--- src/rtl/comp_sched_pkg.sv ---
// comp_sched_pkg: shared types and constants for the compression-unit job
// scheduler.
//   state_t        : scheduler FSM states
//   DC_ENC/DC_DEC  : op-select bit positions inside a 24-bit descriptor
//   CAP_ENC/CAP_DEC: matching bit positions inside the datapath capability mask
//   op_ok()        : true when a descriptor selects exactly one op and the
//                    datapath advertises that op
package comp_sched_pkg;

   typedef enum logic [2:0] {
      ST_IDLE,
      ST_RST,
      ST_RUN,
      ST_ABORT,
      ST_DONE
   } state_t;

   localparam int DC_W    = 24;
   localparam int CAP_W   = 8;
   localparam int DC_ENC  = 5;
   localparam int DC_DEC  = 6;
   localparam int CAP_ENC = 5;
   localparam int CAP_DEC = 6;

   function automatic logic op_ok(input logic [DC_W-1:0] dc, input logic [CAP_W-1:0] cap);
      logic one_hot;
      logic supported;
      one_hot   = dc[DC_ENC] ^ dc[DC_DEC];
      supported = (dc[DC_ENC] & cap[CAP_ENC]) | (dc[DC_DEC] & cap[CAP_DEC]);
      return one_hot & supported;
   endfunction

endpackage

--- src/rtl/comp_sched_rr_arb2.sv ---
// rr_arb2: two-way round-robin arbiter.
//   clk     in  : clock
//   rst_n   in  : synchronous active-low reset
//   req     in 2: request vector
//   advance in  : record the current grant as the last-served requester
//   gnt     out 2: one-hot grant (combinational from req and the pointer)
// The pointer resets to "requester 1 served last" so requester 0 wins the
// first contested grant.
module rr_arb2 (
   input  logic       clk,
   input  logic       rst_n,
   input  logic [1:0] req,
   input  logic       advance,
   output logic [1:0] gnt
);

   logic last_reg;   // 1: requester 1 was served last

   always_comb begin
      gnt = req;
      if (req == 2'b11) begin
         gnt = last_reg ? 2'b01 : 2'b10;
      end
   end

   always_ff @(posedge clk) begin
      if (!rst_n) begin
         last_reg <= 1'b1;
      end else if (advance && (gnt != 2'b00)) begin
         last_reg <= gnt[1];
      end
   end

endmodule

--- src/rtl/comp_sched.sv ---
// comp_sched: job scheduler in front of the compression datapath.
// Arbitrates two requesters round-robin, checks the requested op against the
// datapath capability mask, then sequences reset pulse, enable window, end
// detection and timeout abort, and reports per-requester completion/error.
// Ports:
//   wb_clk_i, wb_rst_n      : clock, synchronous active-low reset
//   req_i[1:0]              : level job requests, held until ack_o
//   req_dc0_i, req_dc1_i    : 24-bit descriptors for requester 0/1
//   timeout_cyc_i           : max RUN cycles (0 = no timeout), sampled at grant
//   ack_o, done_o, err_o    : one-cycle one-hot pulses per requester
//   busy_o                  : scheduler not idle
//   m_reset, m_enable, m_dc : datapath control and descriptor
//   m_endn, m_cap           : datapath end (active-low) and capability mask
// All outputs are registered.
module comp_sched
   import comp_sched_pkg::*;
#(
   parameter int RST_CYC = 4,
   parameter int TO_W    = 20
) (
   input  logic              wb_clk_i,
   input  logic              wb_rst_n,
   input  logic [1:0]        req_i,
   input  logic [DC_W-1:0]   req_dc0_i,
   input  logic [DC_W-1:0]   req_dc1_i,
   input  logic [TO_W-1:0]   timeout_cyc_i,
   output logic [1:0]        ack_o,
   output logic [1:0]        done_o,
   output logic [1:0]        err_o,
   output logic              busy_o,
   output logic              m_reset,
   output logic              m_enable,
   output logic [DC_W-1:0]   m_dc,
   input  logic              m_endn,
   input  logic [CAP_W-1:0]  m_cap
);

   localparam int RC_W = 4;
   localparam logic [RC_W-1:0] RC_LAST = RC_W'(RST_CYC - 1);
   localparam logic [TO_W-1:0] TO_ONE  = TO_W'(1);

   state_t            state_reg;
   logic [RC_W-1:0]   rst_cnt_reg;
   logic [TO_W-1:0]   to_cnt_reg;
   logic [TO_W-1:0]   to_lim_reg;
   logic [1:0]        owner_reg;
   logic              rej_reg;     // rejected job waiting for its done pulse

   logic [1:0]        gnt;
   logic [DC_W-1:0]   gnt_dc;
   logic              advance;
   logic              rst_last;
   logic [TO_W-1:0]   to_inc;

   // The pointer moves at grant time; the next grant cannot happen before
   // DONE has returned to IDLE, so this is equivalent to updating it in DONE.
   assign advance  = (state_reg == ST_IDLE);
   assign gnt_dc   = gnt[1] ? req_dc1_i : req_dc0_i;
   assign rst_last = (rst_cnt_reg == RC_LAST);
   // Saturating increment so a huge timeout never sees a wrapped count.
   assign to_inc   = (&to_cnt_reg) ? to_cnt_reg : to_cnt_reg + TO_ONE;

   rr_arb2 u_arb (
      .clk     (wb_clk_i),
      .rst_n   (wb_rst_n),
      .req     (req_i),
      .advance (advance),
      .gnt     (gnt)
   );

   always_ff @(posedge wb_clk_i) begin
      if (!wb_rst_n) begin
         state_reg   <= ST_IDLE;
         ack_o       <= 2'b00;
         done_o      <= 2'b00;
         err_o       <= 2'b00;
         busy_o      <= 1'b0;
         m_reset     <= 1'b1;   // keeps the datapath flushed while in reset
         m_enable    <= 1'b0;
         m_dc        <= '0;
         rst_cnt_reg <= '0;
         to_cnt_reg  <= '0;
         to_lim_reg  <= '0;
         owner_reg   <= 2'b00;
         rej_reg     <= 1'b0;
      end else begin
         ack_o  <= 2'b00;
         done_o <= 2'b00;
         err_o  <= 2'b00;
         case (state_reg)
            ST_IDLE: begin
               m_reset  <= 1'b0;
               m_enable <= 1'b0;
               if (gnt != 2'b00) begin
                  ack_o       <= gnt;
                  owner_reg   <= gnt;
                  busy_o      <= 1'b1;
                  m_dc        <= gnt_dc;
                  to_lim_reg  <= timeout_cyc_i;
                  rst_cnt_reg <= '0;
                  if (op_ok(gnt_dc, m_cap)) begin
                     state_reg <= ST_RST;
                     m_reset   <= 1'b1;
                     rej_reg   <= 1'b0;
                  end else begin
                     // Datapath untouched; DONE issues the error pulse.
                     state_reg <= ST_DONE;
                     rej_reg   <= 1'b1;
                  end
               end
            end
            ST_RST: begin
               if (rst_last) begin
                  state_reg  <= ST_RUN;
                  m_reset    <= 1'b0;
                  m_enable   <= 1'b1;
                  to_cnt_reg <= '0;
               end else begin
                  rst_cnt_reg <= rst_cnt_reg + 1'b1;
               end
            end
            ST_RUN: begin
               // End takes priority over a coincident timeout.
               if (!m_endn) begin
                  state_reg <= ST_DONE;
                  m_enable  <= 1'b0;
                  done_o    <= owner_reg;
               end else if ((to_lim_reg != '0) && (to_inc == to_lim_reg)) begin
                  state_reg   <= ST_ABORT;
                  m_enable    <= 1'b0;
                  m_reset     <= 1'b1;
                  rst_cnt_reg <= '0;
               end else begin
                  to_cnt_reg <= to_inc;
               end
            end
            ST_ABORT: begin
               if (rst_last) begin
                  state_reg <= ST_DONE;
                  m_reset   <= 1'b0;
                  done_o    <= owner_reg;
                  err_o     <= owner_reg;
               end else begin
                  rst_cnt_reg <= rst_cnt_reg + 1'b1;
               end
            end
            ST_DONE: begin
               if (rej_reg) begin
                  rej_reg <= 1'b0;
                  done_o  <= owner_reg;
                  err_o   <= owner_reg;
               end else begin
                  state_reg <= ST_IDLE;
                  busy_o    <= 1'b0;
                  m_dc      <= '0;
                  owner_reg <= 2'b00;
               end
            end
            default: begin
               state_reg <= ST_IDLE;
            end
         endcase
      end
   end

endmodule
--- config.mk ---
export PLATFORM = ihp-sg13g2
export DESIGN_NAME = comp_sched
export DESIGN_NICKNAME = d
export VERILOG_FILES = /design/src/rtl/comp_sched_pkg.sv /design/src/rtl/comp_sched_rr_arb2.sv /design/src/rtl/comp_sched.sv
export SDC_FILE = /design/constraint.sdc
export NUM_CORES = 1
export LEC_CHECK = 0
export BUFFER_PORTS_ARGS = -buffer_cell sg13g2_buf_4
export CAP_MARGIN = 5
export CORE_MARGIN = 20
export CORE_UTILIZATION = 57
export DETAILED_ROUTE_END_ITERATION = 8
export PLACE_DENSITY = 0.82
export REMOVE_ABC_BUFFERS = 1
export SLEW_MARGIN = 20
export SYNTH_ARGS = -nofsm -noshare
export SYNTH_HDL_FRONTEND = slang
export SYNTH_HIERARCHICAL = 1
export SYNTH_SLANG_ARGS = --single-unit
--- constraint.sdc ---
create_clock -name wb_clk_i -period 2.3 [get_ports wb_clk_i]
set_input_delay 0.46 -clock wb_clk_i [delete_from_list [all_inputs] [get_ports wb_clk_i]]
set_output_delay 0.46 -clock wb_clk_i [all_outputs]
set_load 0.05 [all_outputs]
==> run metrics, run 1 <==
status finished, violations left; failing checks max-fanout violations; DRC viols 0; Avg Cell Area, Syn 14.58 sq um; global route total overflow 0; Yosys reg bits 84; max_slew headroom 0.8592; worst-path cell chain nand4_1, buf_4, nor2_2, nand3_1, buf_4, a21oi_1, a221oi_1, buf_1, or4_1, buf_2, nor3_2, buf_1, o21ai_1, nor2b_1; CP required 2520 ps; Buf/Inv on CP 5; PortBufs roughly 110; Max VDD drop between 6 and 7 mV; element type at the critical path start flop; minimum clock period roughly 2200 ps; Hold Violations, Final 0; fin nets 1,028; DR pass1 iterations 5; Synth cell types 34; Via density 6.218; die footprint approximately 0.030 sq mm; Ports ~110; slowest CP cell dfrbpq_1; Critical Path Fanout Max 8; Mapped Cells just under 700; routability cong. about 0.62; Max Cap Violations 0; CP endpoint kind flop; number of fill cells between 700 and 800; CTS tree done; wire length per cell around 26 um; antenna cells 0; max frequency 445.9 MHz; Largest register FFs 24; later-pin clock latency in the skew report roughly 340 ps; design area 0.01305 sq mm; Clock Skews ~4.8 ps; fin crit share 0.9750; pre-CTS setup slack -54.18 ps; Worst Hold Class in -> reg; leakage power 339.9 nW; Initial Util 0.5940; Antenna Nets Post-Route 0; instance area at placement 0.01239 sq mm; TritonCTS Sinks 84; chip width 173.4 um; most frequent cells in the layout 116 x buf_4, 90 x buf_1, 84 x tiehi; cell depth of the worst setup path 14; Hold-fix buffers, CTS 0; Cell Area, Synth 0.01015 sq mm; post-DP HPWL between 15 and 20 mm; H-tree levels 4; sequential area share after synthesis 0.4055; worst hold slack ~290 ps; sequential cell area 0.004117 sq mm; via count approximately 6,000; cell family with most CP delay simple AND/OR/NAND/NOR gates; multi-input logic area roughly 0.0052 sq mm; Yosys warnings 4; max-slew violations 0; Power Density approximately 350 mW/mm^2; endpoints failing setup 0; number of antenna violations at the first check in global routing 0; critical path class reg -> reg; first-pass GRT wire length between 30 and 40 mm; Area growth, synth to finish 28.60%; leading cell type in the layout, fill and taps excluded buf_4; CTS buffer count 17; clock slew seen by the registers of the worst setup and hold paths approximately 40 ps; tap cells 0; Final Worst Setup Slack around 58 ps; Sum Neg Setup Slack 0 ps; reg2reg path depth 14; Worst Max-Slew Pin Slew between 300 and 400 ps; final wirelength about 25 mm; Die Height around 170 um; Starting DRT DRC Count 507; largest net degree at the start of global routing 17; Root Driver buf_4; gr usage total 0.1087; share of post-route cells with drive strength above 1 0.1651; Power Total between 0.004 and 0.005 W; Hold Path Depth 3; num rows 34; Placeable Area 0.01709 sq mm; Worst EP arrival between 2000 and 2500 ps; Max Root-Sink Buffers 2; vias in the first global route roughly 5,600; Max stage delay on crit path around 260 ps; max-fanout violation count 1
power breakdown:
part / internal [W] / total, W / switching (W)
clock: 0.000541 / 0.000953 / 0.000413
combinational: 0.000497 / 0.00123 / 0.000734
sequential: 0.00229 / 0.00242 / 0.000128
total: 0.00333 / 0.00460 / 0.00127
cell usage after synthesis, drive strengths merged:
| master | instances | area [sq um] |
|---|---|---|
| o21ai | 48 | 435.5 |
| nand2b | 10 | 90.72 |
| a221oi | 13 | 188.7 |
| or4 | 3 | 43.55 |
| or3 | 4 | 50.80 |
| nand2 | 75 | 555.2 |
| buf | 61 | 569.7 |
| a21oi | 65 | 589.7 |
| mux2 | 35 | 635.0 |
| a21o | 11 | 139.7 |
| and3 | 12 | 152.4 |
| and4 | 5 | 72.58 |
| or2 | 8 | 72.58 |
| nor4 | 20 | 261.3 |
| xnor2 | 12 | 174.2 |
| and2 | 22 | 199.6 |
| xor2 | 4 | 58.06 |
| nor3 | 18 | 192.3 |
| tiehi | 2 | 14.52 |
| nor2b | 13 | 117.9 |
| nand4 | 22 | 239.5 |
| a22oi | 31 | 336.3 |
| dfrbpq | 84 | 4115 |
| inv | 50 | 272.2 |
| nand3b | 4 | 50.80 |
| nand3 | 25 | 226.8 |
| nor2 | 39 | 293.9 |
final timing paths:
kind | slack, ps | endpoint | start
max | 60 | rst_cnt_reg[0] | to_cnt_reg[0]
min | 290 | to_lim_reg[4] | timeout_cyc_i[4]
max reg2reg | 60 | rst_cnt_reg[0] | to_cnt_reg[0]
min reg2reg | 290 | err_o[1] | owner_reg[1]
metrics by stage:
step / util / cells
final: 0.7639 / 957
after global routing: 0.7639 / 957
after CTS: 0.7522 / 939
after detailed placement: 0.7250 / 910
after global placement: 0.7250 / 910
after floorplan: - / 717
logic make-up (layout without fill, tap and decap cells):
| logic type | count (synthesis) | count (layout) | share of synthesized area |
|---|---|---|---|
| mux | 35 | 35 | 0.06257 |
| compound gates | 168 | 168 | 0.1665 |
| simple gates | 280 | 280 | 0.2582 |
| other cells | 2 | 84 | 0.001430 |
| flops | 84 | 84 | 0.4055 |
| buf+inv | 111 | 290 | 0.08296 |
| xor+xnor | 16 | 16 | 0.02288 |
worst register-to-register path: cells and delay by family, from the launching register on:
kind | cells | stage delay, ps
DFF | 1 | 260
AOI/OAI and AO/OA | 3 | 260
and+or+nand+nor | 6 | 980
buffers and inverters | 5 | 640
final cells by class:
type,instances,area share
clock buffers,17,0.03002
clock inverters,12,0.005004
inverters,50,0.02085
multi-input cells,499,0.3999
flip-flops and latches,84,0.3154
tie cells,84,0.04671
repair buffers,211,0.1821
metal layers:
metal,wire (um),up-vias,track usage
Metal5,15,-,0
Metal4,2086,6,0.005671
Metal3,10810,366,0.1697
Metal2,11890,2650,0.2720
Metal1,-,2929,-
repair_timing:
action,4_1_cts,5_1_grt
resized for setup,2,9
setup buffers,0,18
endpoints found under the hold margin,0,0
endpoints found under the setup margin,9,25
pin swaps,1,12
Power figures use the tool's default switching activity.
==> run 2, diff against run 1 <==
--- a/config.mk
+++ b/config.mk
@@ -5,11 +5,13 @@
 export SDC_FILE = /design/constraint.sdc
 export NUM_CORES = 1
 export LEC_CHECK = 0
-export BUFFER_PORTS_ARGS = -buffer_cell sg13g2_buf_4
+export BUFFER_PORTS_ARGS = -buffer_cell sg13g2_buf_1
 export CAP_MARGIN = 5
+export CORE_ASPECT_RATIO = 1.25
 export CORE_MARGIN = 20
 export CORE_UTILIZATION = 57
 export DETAILED_ROUTE_END_ITERATION = 8
+export MAX_ROUTING_LAYER = Metal4
 export PLACE_DENSITY = 0.82
 export REMOVE_ABC_BUFFERS = 1
 export SLEW_MARGIN = 20
==> run 2 against run 1 <==
Against the previous run: critical endpoint is now to_cnt_reg[10]; sequential share of layout area grew 0.89 points; die area up 0.22%; routed wire length is 0.97% lower; maximum frequency down 1.2%; the flow still finishes with violations (max-fanout violations).
==> run metrics, run 2 (synthesis gave the netlist of run 1 again) <==
Initial Util 0.5936; wire length per cell about 25 um; TritonCTS Sinks 84; Gate power share 0.219; Power Density a little under 400 mW/mm^2; share of post-route cells with drive strength above 1 0.06535; internal cell power approximately 0.0037 W; RSZ-0062 raised after global routing yes; Critical Path Fanout Max 8; Max VDD drop a little over 8 mV; DRC viols 0; Placeable Area 0.01710 sq mm; Power Total 0.005054 W; CP required 2440 ps; vias in the first global route between 5,000 and 6,000; Area growth, synth to finish 25.29%; sw power between 0.001 and 0.0015 W; max-slew violations 0; antenna cells 0; endpoints failing setup 0; Max Cap Violations 0; PortBufs around 110; Worst EP arrival roughly 2400 ps; routability cong. between 0.7 and 0.8; fin nets between 1,000 and 1,500; Worst Max-Slew Pin Slew around 400 ps; sw frac 0.2623; power share of the clock group 0.303; max_slew headroom 0.8408; H-tree levels 4; Clock Skews about 7.9 ps; later-pin clock latency in the skew report around 300 ps; Sum Neg Setup Slack 0 ps; number of fill cells 754; Max stage delay on crit path roughly 270 ps; leading cell type in the layout, fill and taps excluded buf_1; post-DP HPWL between 15 and 20 mm; number of antenna violations at the first check in global routing 0; largest net degree at the start of global routing 17; minimum clock period between 2000 and 2500 ps; element type at the critical path start flop; Max Root-Sink Buffers 2; leakage power roughly 350 nW; global route total overflow 0; first-pass GRT wire length 37.48 mm; critical path class reg -> reg; Starting DRT DRC Count 523; DR pass1 iterations 5; slowest CP cell or4_1; chip width 159.4 um; CP endpoint kind flop; worst-path cell chain nand4_1, buf_4, nor3_2, nand3_1, and4_1, or4_1, or4_1, o21ai_1, nand2_2, buf_4, a221oi_1; Hold Violations, Final 0; failing checks max-fanout violations; Via density roughly 6.3; tap cells 0; die footprint roughly 0.030 sq mm; fin crit share 0.9863; Root Driver buf_8; Largest register FFs 24; most frequent cells in the layout 194 x buf_1, 84 x tiehi, 79 x dfrbpq_1; Worst Hold Class reg -> reg; register share of total power 0.478; status finished, violations left; clock slew seen by the registers of the worst setup and hold paths 30 ps; Die Height 189.2 um; Ports 114; final wirelength ~25 mm; gr usage total 0.1504; via count ~6,000; max frequency 440.8 MHz; CTS buffer count 17; Antenna Nets Post-Route 0; max-fanout violation count 1; num rows 38; CTS tree done
[run 2: metal layers]
metal   GRT usage  routed length, um  vias up
Metal1          -                  -     2943
Metal2     0.3027              12440     2677
Metal3     0.1397               9238      429
Metal4    0.01237               2886        0
Metal5          -                  0        -
[run 2: worst paths after layout]
| kind | from | endpoint | slack (ps) | cells after the start |
|---|---|---|---|---|
| setup / recovery | to_cnt_reg[2] | to_cnt_reg[10] | 30 | 11 |
| hold / removal | owner_reg[0] | done_o[0] | 300 | 1 |
| setup reg to reg | to_cnt_reg[2] | to_cnt_reg[10] | 30 | 11 |
| hold reg to reg | owner_reg[0] | done_o[0] | 300 | 1 |
[run 2: power groups by stage]
| stage | Clock, W | Sequential [W] | Combinational (W) |
|---|---|---|---|
| finish | 0.00153 | 0.00242 | 0.00111 |
| global route | 0.00161 | 0.00244 | 0.00122 |
| CTS | 0.00156 | 0.00242 | 0.00109 |
| detailed placement | 0 | 0.00243 | 0.00108 |
| global placement | 0 | 0.00242 | 0.00104 |
| floorplan | 0 | 0.00259 | 0.000557 |
[run 2: cell type report]
type | count | area, sq um | area share
clock buffers | 17 | 749.3 | 0.05892
multi-input cells | 499 | 5198 | 0.4088
clock inverters | 12 | 65.32 | 0.005136
repair buffers | 218 | 1698 | 0.1335
inverters | 50 | 272.2 | 0.02140
tie cells | 84 | 609.6 | 0.04794
flip-flops and latches | 84 | 4124 | 0.3243
[run 2: repair_timing]
| action | 4_1_cts | 5_1_grt |
|---|---|---|
| setup endpoints to repair | 3 | 25 |
| pin swaps | 1 | 19 |
| gates resized for setup | 0 | 16 |
| setup buffers | 2 | 18 |
| hold buffers | 0 | 0 |
[run 2: worst max-delay path: cells and delay by family (launching register included)]
kind                   cells  cell delay, ps
and+or+nand+nor            7            1280
AOI/OAI and AO/OA          2             360
buffers and inverters      2             260
DFF                        1             220
[run 2: stage by stage]
| stage | cell area, sq um | cells | hold slack (ps) | util | worst slack [ps] |
|---|---|---|---|---|---|
| finish | 12720 | 964 | 298.1 | 0.7437 | 31.44 |
| global route | 12720 | 964 | 315.5 | 0.7437 | -88.99 |
| CTS | 12510 | 946 | 305.5 | 0.7315 | 5.922 |
| detailed placement | 11680 | 915 | 290.4 | 0.6830 | -6.827 |
| global placement | 11670 | 914 | 282.3 | 0.6826 | 74.72 |
| floorplan | 10180 | 717 | 264.7 | - | -582.8 |
==> run 3, diff against run 2 <==
--- a/config.mk
+++ b/config.mk
@@ -5,14 +5,15 @@
 export SDC_FILE = /design/constraint.sdc
 export NUM_CORES = 1
 export LEC_CHECK = 0
+export ABC_AREA = 1
 export BUFFER_PORTS_ARGS = -buffer_cell sg13g2_buf_1
 export CAP_MARGIN = 5
 export CORE_ASPECT_RATIO = 1.25
 export CORE_MARGIN = 20
-export CORE_UTILIZATION = 57
+export CORE_UTILIZATION = 56
 export DETAILED_ROUTE_END_ITERATION = 8
 export MAX_ROUTING_LAYER = Metal4
-export PLACE_DENSITY = 0.82
+export PLACE_DENSITY = 0.83
 export REMOVE_ABC_BUFFERS = 1
 export SLEW_MARGIN = 20
 export SYNTH_ARGS = -nofsm -noshare
==> run 3 against run 2 <==
Against the previous run: the run ends with max-fanout violations, negative setup slack unresolved; routed wire length fell by 24%; setup slack lost 390 ps; clock power fell by 39%; largest cell class is now sequential cells; maximum frequency decreased by 15%; power increased by 36%; sequential power increased by 25%; count of clock-buffer cells in the layout stayed put; cell count decreased by 4.3%; critical path type unchanged.
==> run metrics, run 3 <==
max frequency roughly 380 MHz; via count 4,922; final core utilization 0.7444; PortBufs between 100 and 150; failing checks max-fanout violations, negative setup slack; Initial Util 0.5791; max_slew headroom 0.8228; fin nets between 900 and 1,000; Final Worst Setup Slack -358.7 ps; most frequent CP cell nor3_2; largest net degree at the start of global routing 17; Placeable Area between 0.015 and 0.02 sq mm; reg2reg path depth 21; Sum Neg Setup Slack -9451 ps; Cell Area, Synth 0.008776 sq mm; global route total overflow 0; Worst EP arrival about 2900 ps; Synth cell types 28; antenna cells 0; wire length per cell just over 20 um; internal cell power roughly 0.0044 W; sw power around 0.0025 W; TritonCTS Sinks 84; dominant synthesized flop cell dfrbpq_1; endpoints failing setup 29; CP endpoint kind flop; Starting DRT DRC Count about 240; Avg Cell Area, Syn roughly 14 sq um; Area growth, synth to finish 28.53%; element type at the critical path start flop; register share of total power 0.439; vias in the first global route about 4,800; Hold Violations, Final 0; sw frac 0.3617; most common cell in the synthesized netlist nand2_1; hold path start timeout_cyc_i[5]; leakage power a little over 300 nW; Metal3 wire len slightly below 8 mm; DP Cell Count roughly 900; gr usage total 0.1334; top cells by area, synth dfrbpq_1 47%, nand2_1 9.8%, nand3_1 7.5%; pre-CTS setup slack -346.9 ps; Worst Hold Class in -> reg; Worst Setup EP to_cnt_reg[10]; final wirelength 18.77 mm; Power Density 609.8 mW/mm^2; tap cells 0; Root Driver buf_4; Max Cap Violations 0; status finished, violations left; num rows 36; Reg-to-Reg Start to_cnt_reg[3]; Via density roughly 5.3; routability cong. ~0.75; CP startpoint to_cnt_reg[3]; Max VDD drop between 9 and 10 mV; CTS tree done; Largest register FFs 24; H-tree levels 4; die footprint approximately 0.027 sq mm; r2r endpoint to_cnt_reg[10]; fin crit share 1.156; Yosys warnings 4; most frequent cells in the layout 191 x buf_1, 112 x nand2_1, 84 x tiehi; Antenna Nets Post-Route 0; Mapped Cells around 640; RSZ-0062 raised after global routing yes; Hold-fix buffers, CTS 0; sequential area share after synthesis 0.4689; worst-path cell chain inv_1, nor3_2, nand4_1, nor3_2, nand4_1, nor3_2, nand3_1, nor3_2, nand3_1, buf_4, buf_2, o21ai_1, xnor2_1, nor3_2, nand3_1, nand2_2, nand2_2, buf_8, nand3_1, nand2_1, nor2_1; Final Non-Filler Cells 923; area leader, netlist dfrbpq_1; Yosys top cell area share 0.4689; Critical Path Fanout Max 8; Die Height about 180 um; worst hold slack ~290 ps; leading cell type in the layout, fill and taps excluded buf_1; CP required 2510 ps; later-pin clock latency in the skew report 340 ps; share of post-route cells with drive strength above 1 0.08667; Max stage delay on crit path 190 ps; Clock Skews about 7.1 ps; number of antenna violations at the first check in global routing 0; post-DP HPWL roughly 15 mm; Yosys reg bits 84; DR pass1 iterations 4; power share of the clock group 0.135; first-pass GRT wire length around 30 mm; max-slew violations 0; critical path class reg -> reg; chip width 152.0 um; slowest CP cell dfrbpq_1; Ports 114; max-fanout violation count 1; DRC viols 0; Metal4 wire length approximately 970 um; CTS buffer count 17; Max Root-Sink Buffers 2; most frequent cells after synthesis 119 x nand2_1, 84 x dfrbpq_1, 73 x nand3_1; minimum clock period ~2700 ps; Worst Max-Slew Pin Slew 444.4 ps; FF-to-FF setup slack -360 ps; Metal2 Wirelength 10.04 mm; Gate power share 0.426; clock slew seen by the registers of the worst setup and hold paths 40 ps
## run 3: per-stage QoR
stage / total power, W / cell area (sq um)
6_report: 0.006878 / 11280
5_1_grt: 0.007311 / 11280
4_1_cts: 0.006788 / 11190
3_5_place_dp: 0.005765 / 10620
3_3_place_gp: 0.005633 / 10620
2_1_floorplan: 0.004780 / 9052
## run 3: per-layer routing
metal | track usage | share of wire | vias to the layer above
Metal5 | - | 0 | -
Metal4 | 0.003306 | 0.052 | 0
Metal3 | 0.1342 | 0.41 | 182
Metal2 | 0.2622 | 0.53 | 2122
Metal1 | - | - | 2618
## run 3: worst min path at each step
stage                               end  slack [ps]  cells after the start
after CTS                 to_lim_reg[5]         280                      3
final                     to_lim_reg[5]         290                      3
after detailed placement       m_dc[19]         290                      2
after global placement         m_enable         280                      2
after global routing      to_lim_reg[2]         260                      3
after floorplan                err_o[0]         270                      2
## run 3: power by group through the flow
stage / sequential (W) / clock [W] / combinational (W)
6_report: 0.00302 / 0.000927 / 0.00293
5_1_grt: 0.00306 / 0.00100 / 0.00325
4_1_cts: 0.00301 / 0.000944 / 0.00283
3_5_place_dp: 0.00303 / 0 / 0.00273
3_3_place_gp: 0.00302 / 0 / 0.00262
2_1_floorplan: 0.00327 / 0 / 0.00151
## run 3: critical path, delay by kind of cell (launching register included)
family	cells	cell delay (ps)
xor+xnor	1	110
simple gates	15	1740
compound gates	1	70
flops	1	190
buf+inv	4	410
## run 3: layout make-up
class                           count  area [sq um]
Timing Repair Buffer              211          1691
Inverter                           56         310.3
Tie cell                           84         609.6
Multi-Input combinational cell    459          4095
Clock buffer                       17         391.9
Sequential cell                    84          4117
Fill cell                         714          3874
Clock inverter                     12         65.32
## run 3: kinds of logic after synthesis
| group | count (synthesis) | synth area share |
|---|---|---|
| AND/OR/NAND/NOR | 324 | 0.3074 |
| AO/OA/AOI/OAI | 119 | 0.1238 |
| buffers and inverters | 92 | 0.07174 |
| flip-flops | 84 | 0.4689 |
| XOR/XNOR | 16 | 0.02646 |
| other | 2 | 0.001654 |
## run 3: repair_timing
action,4_1_cts,5_1_grt
setup buffers,3,2
endpoints found under the setup margin,29,29
pin swaps,5,10
resized for setup,22,11
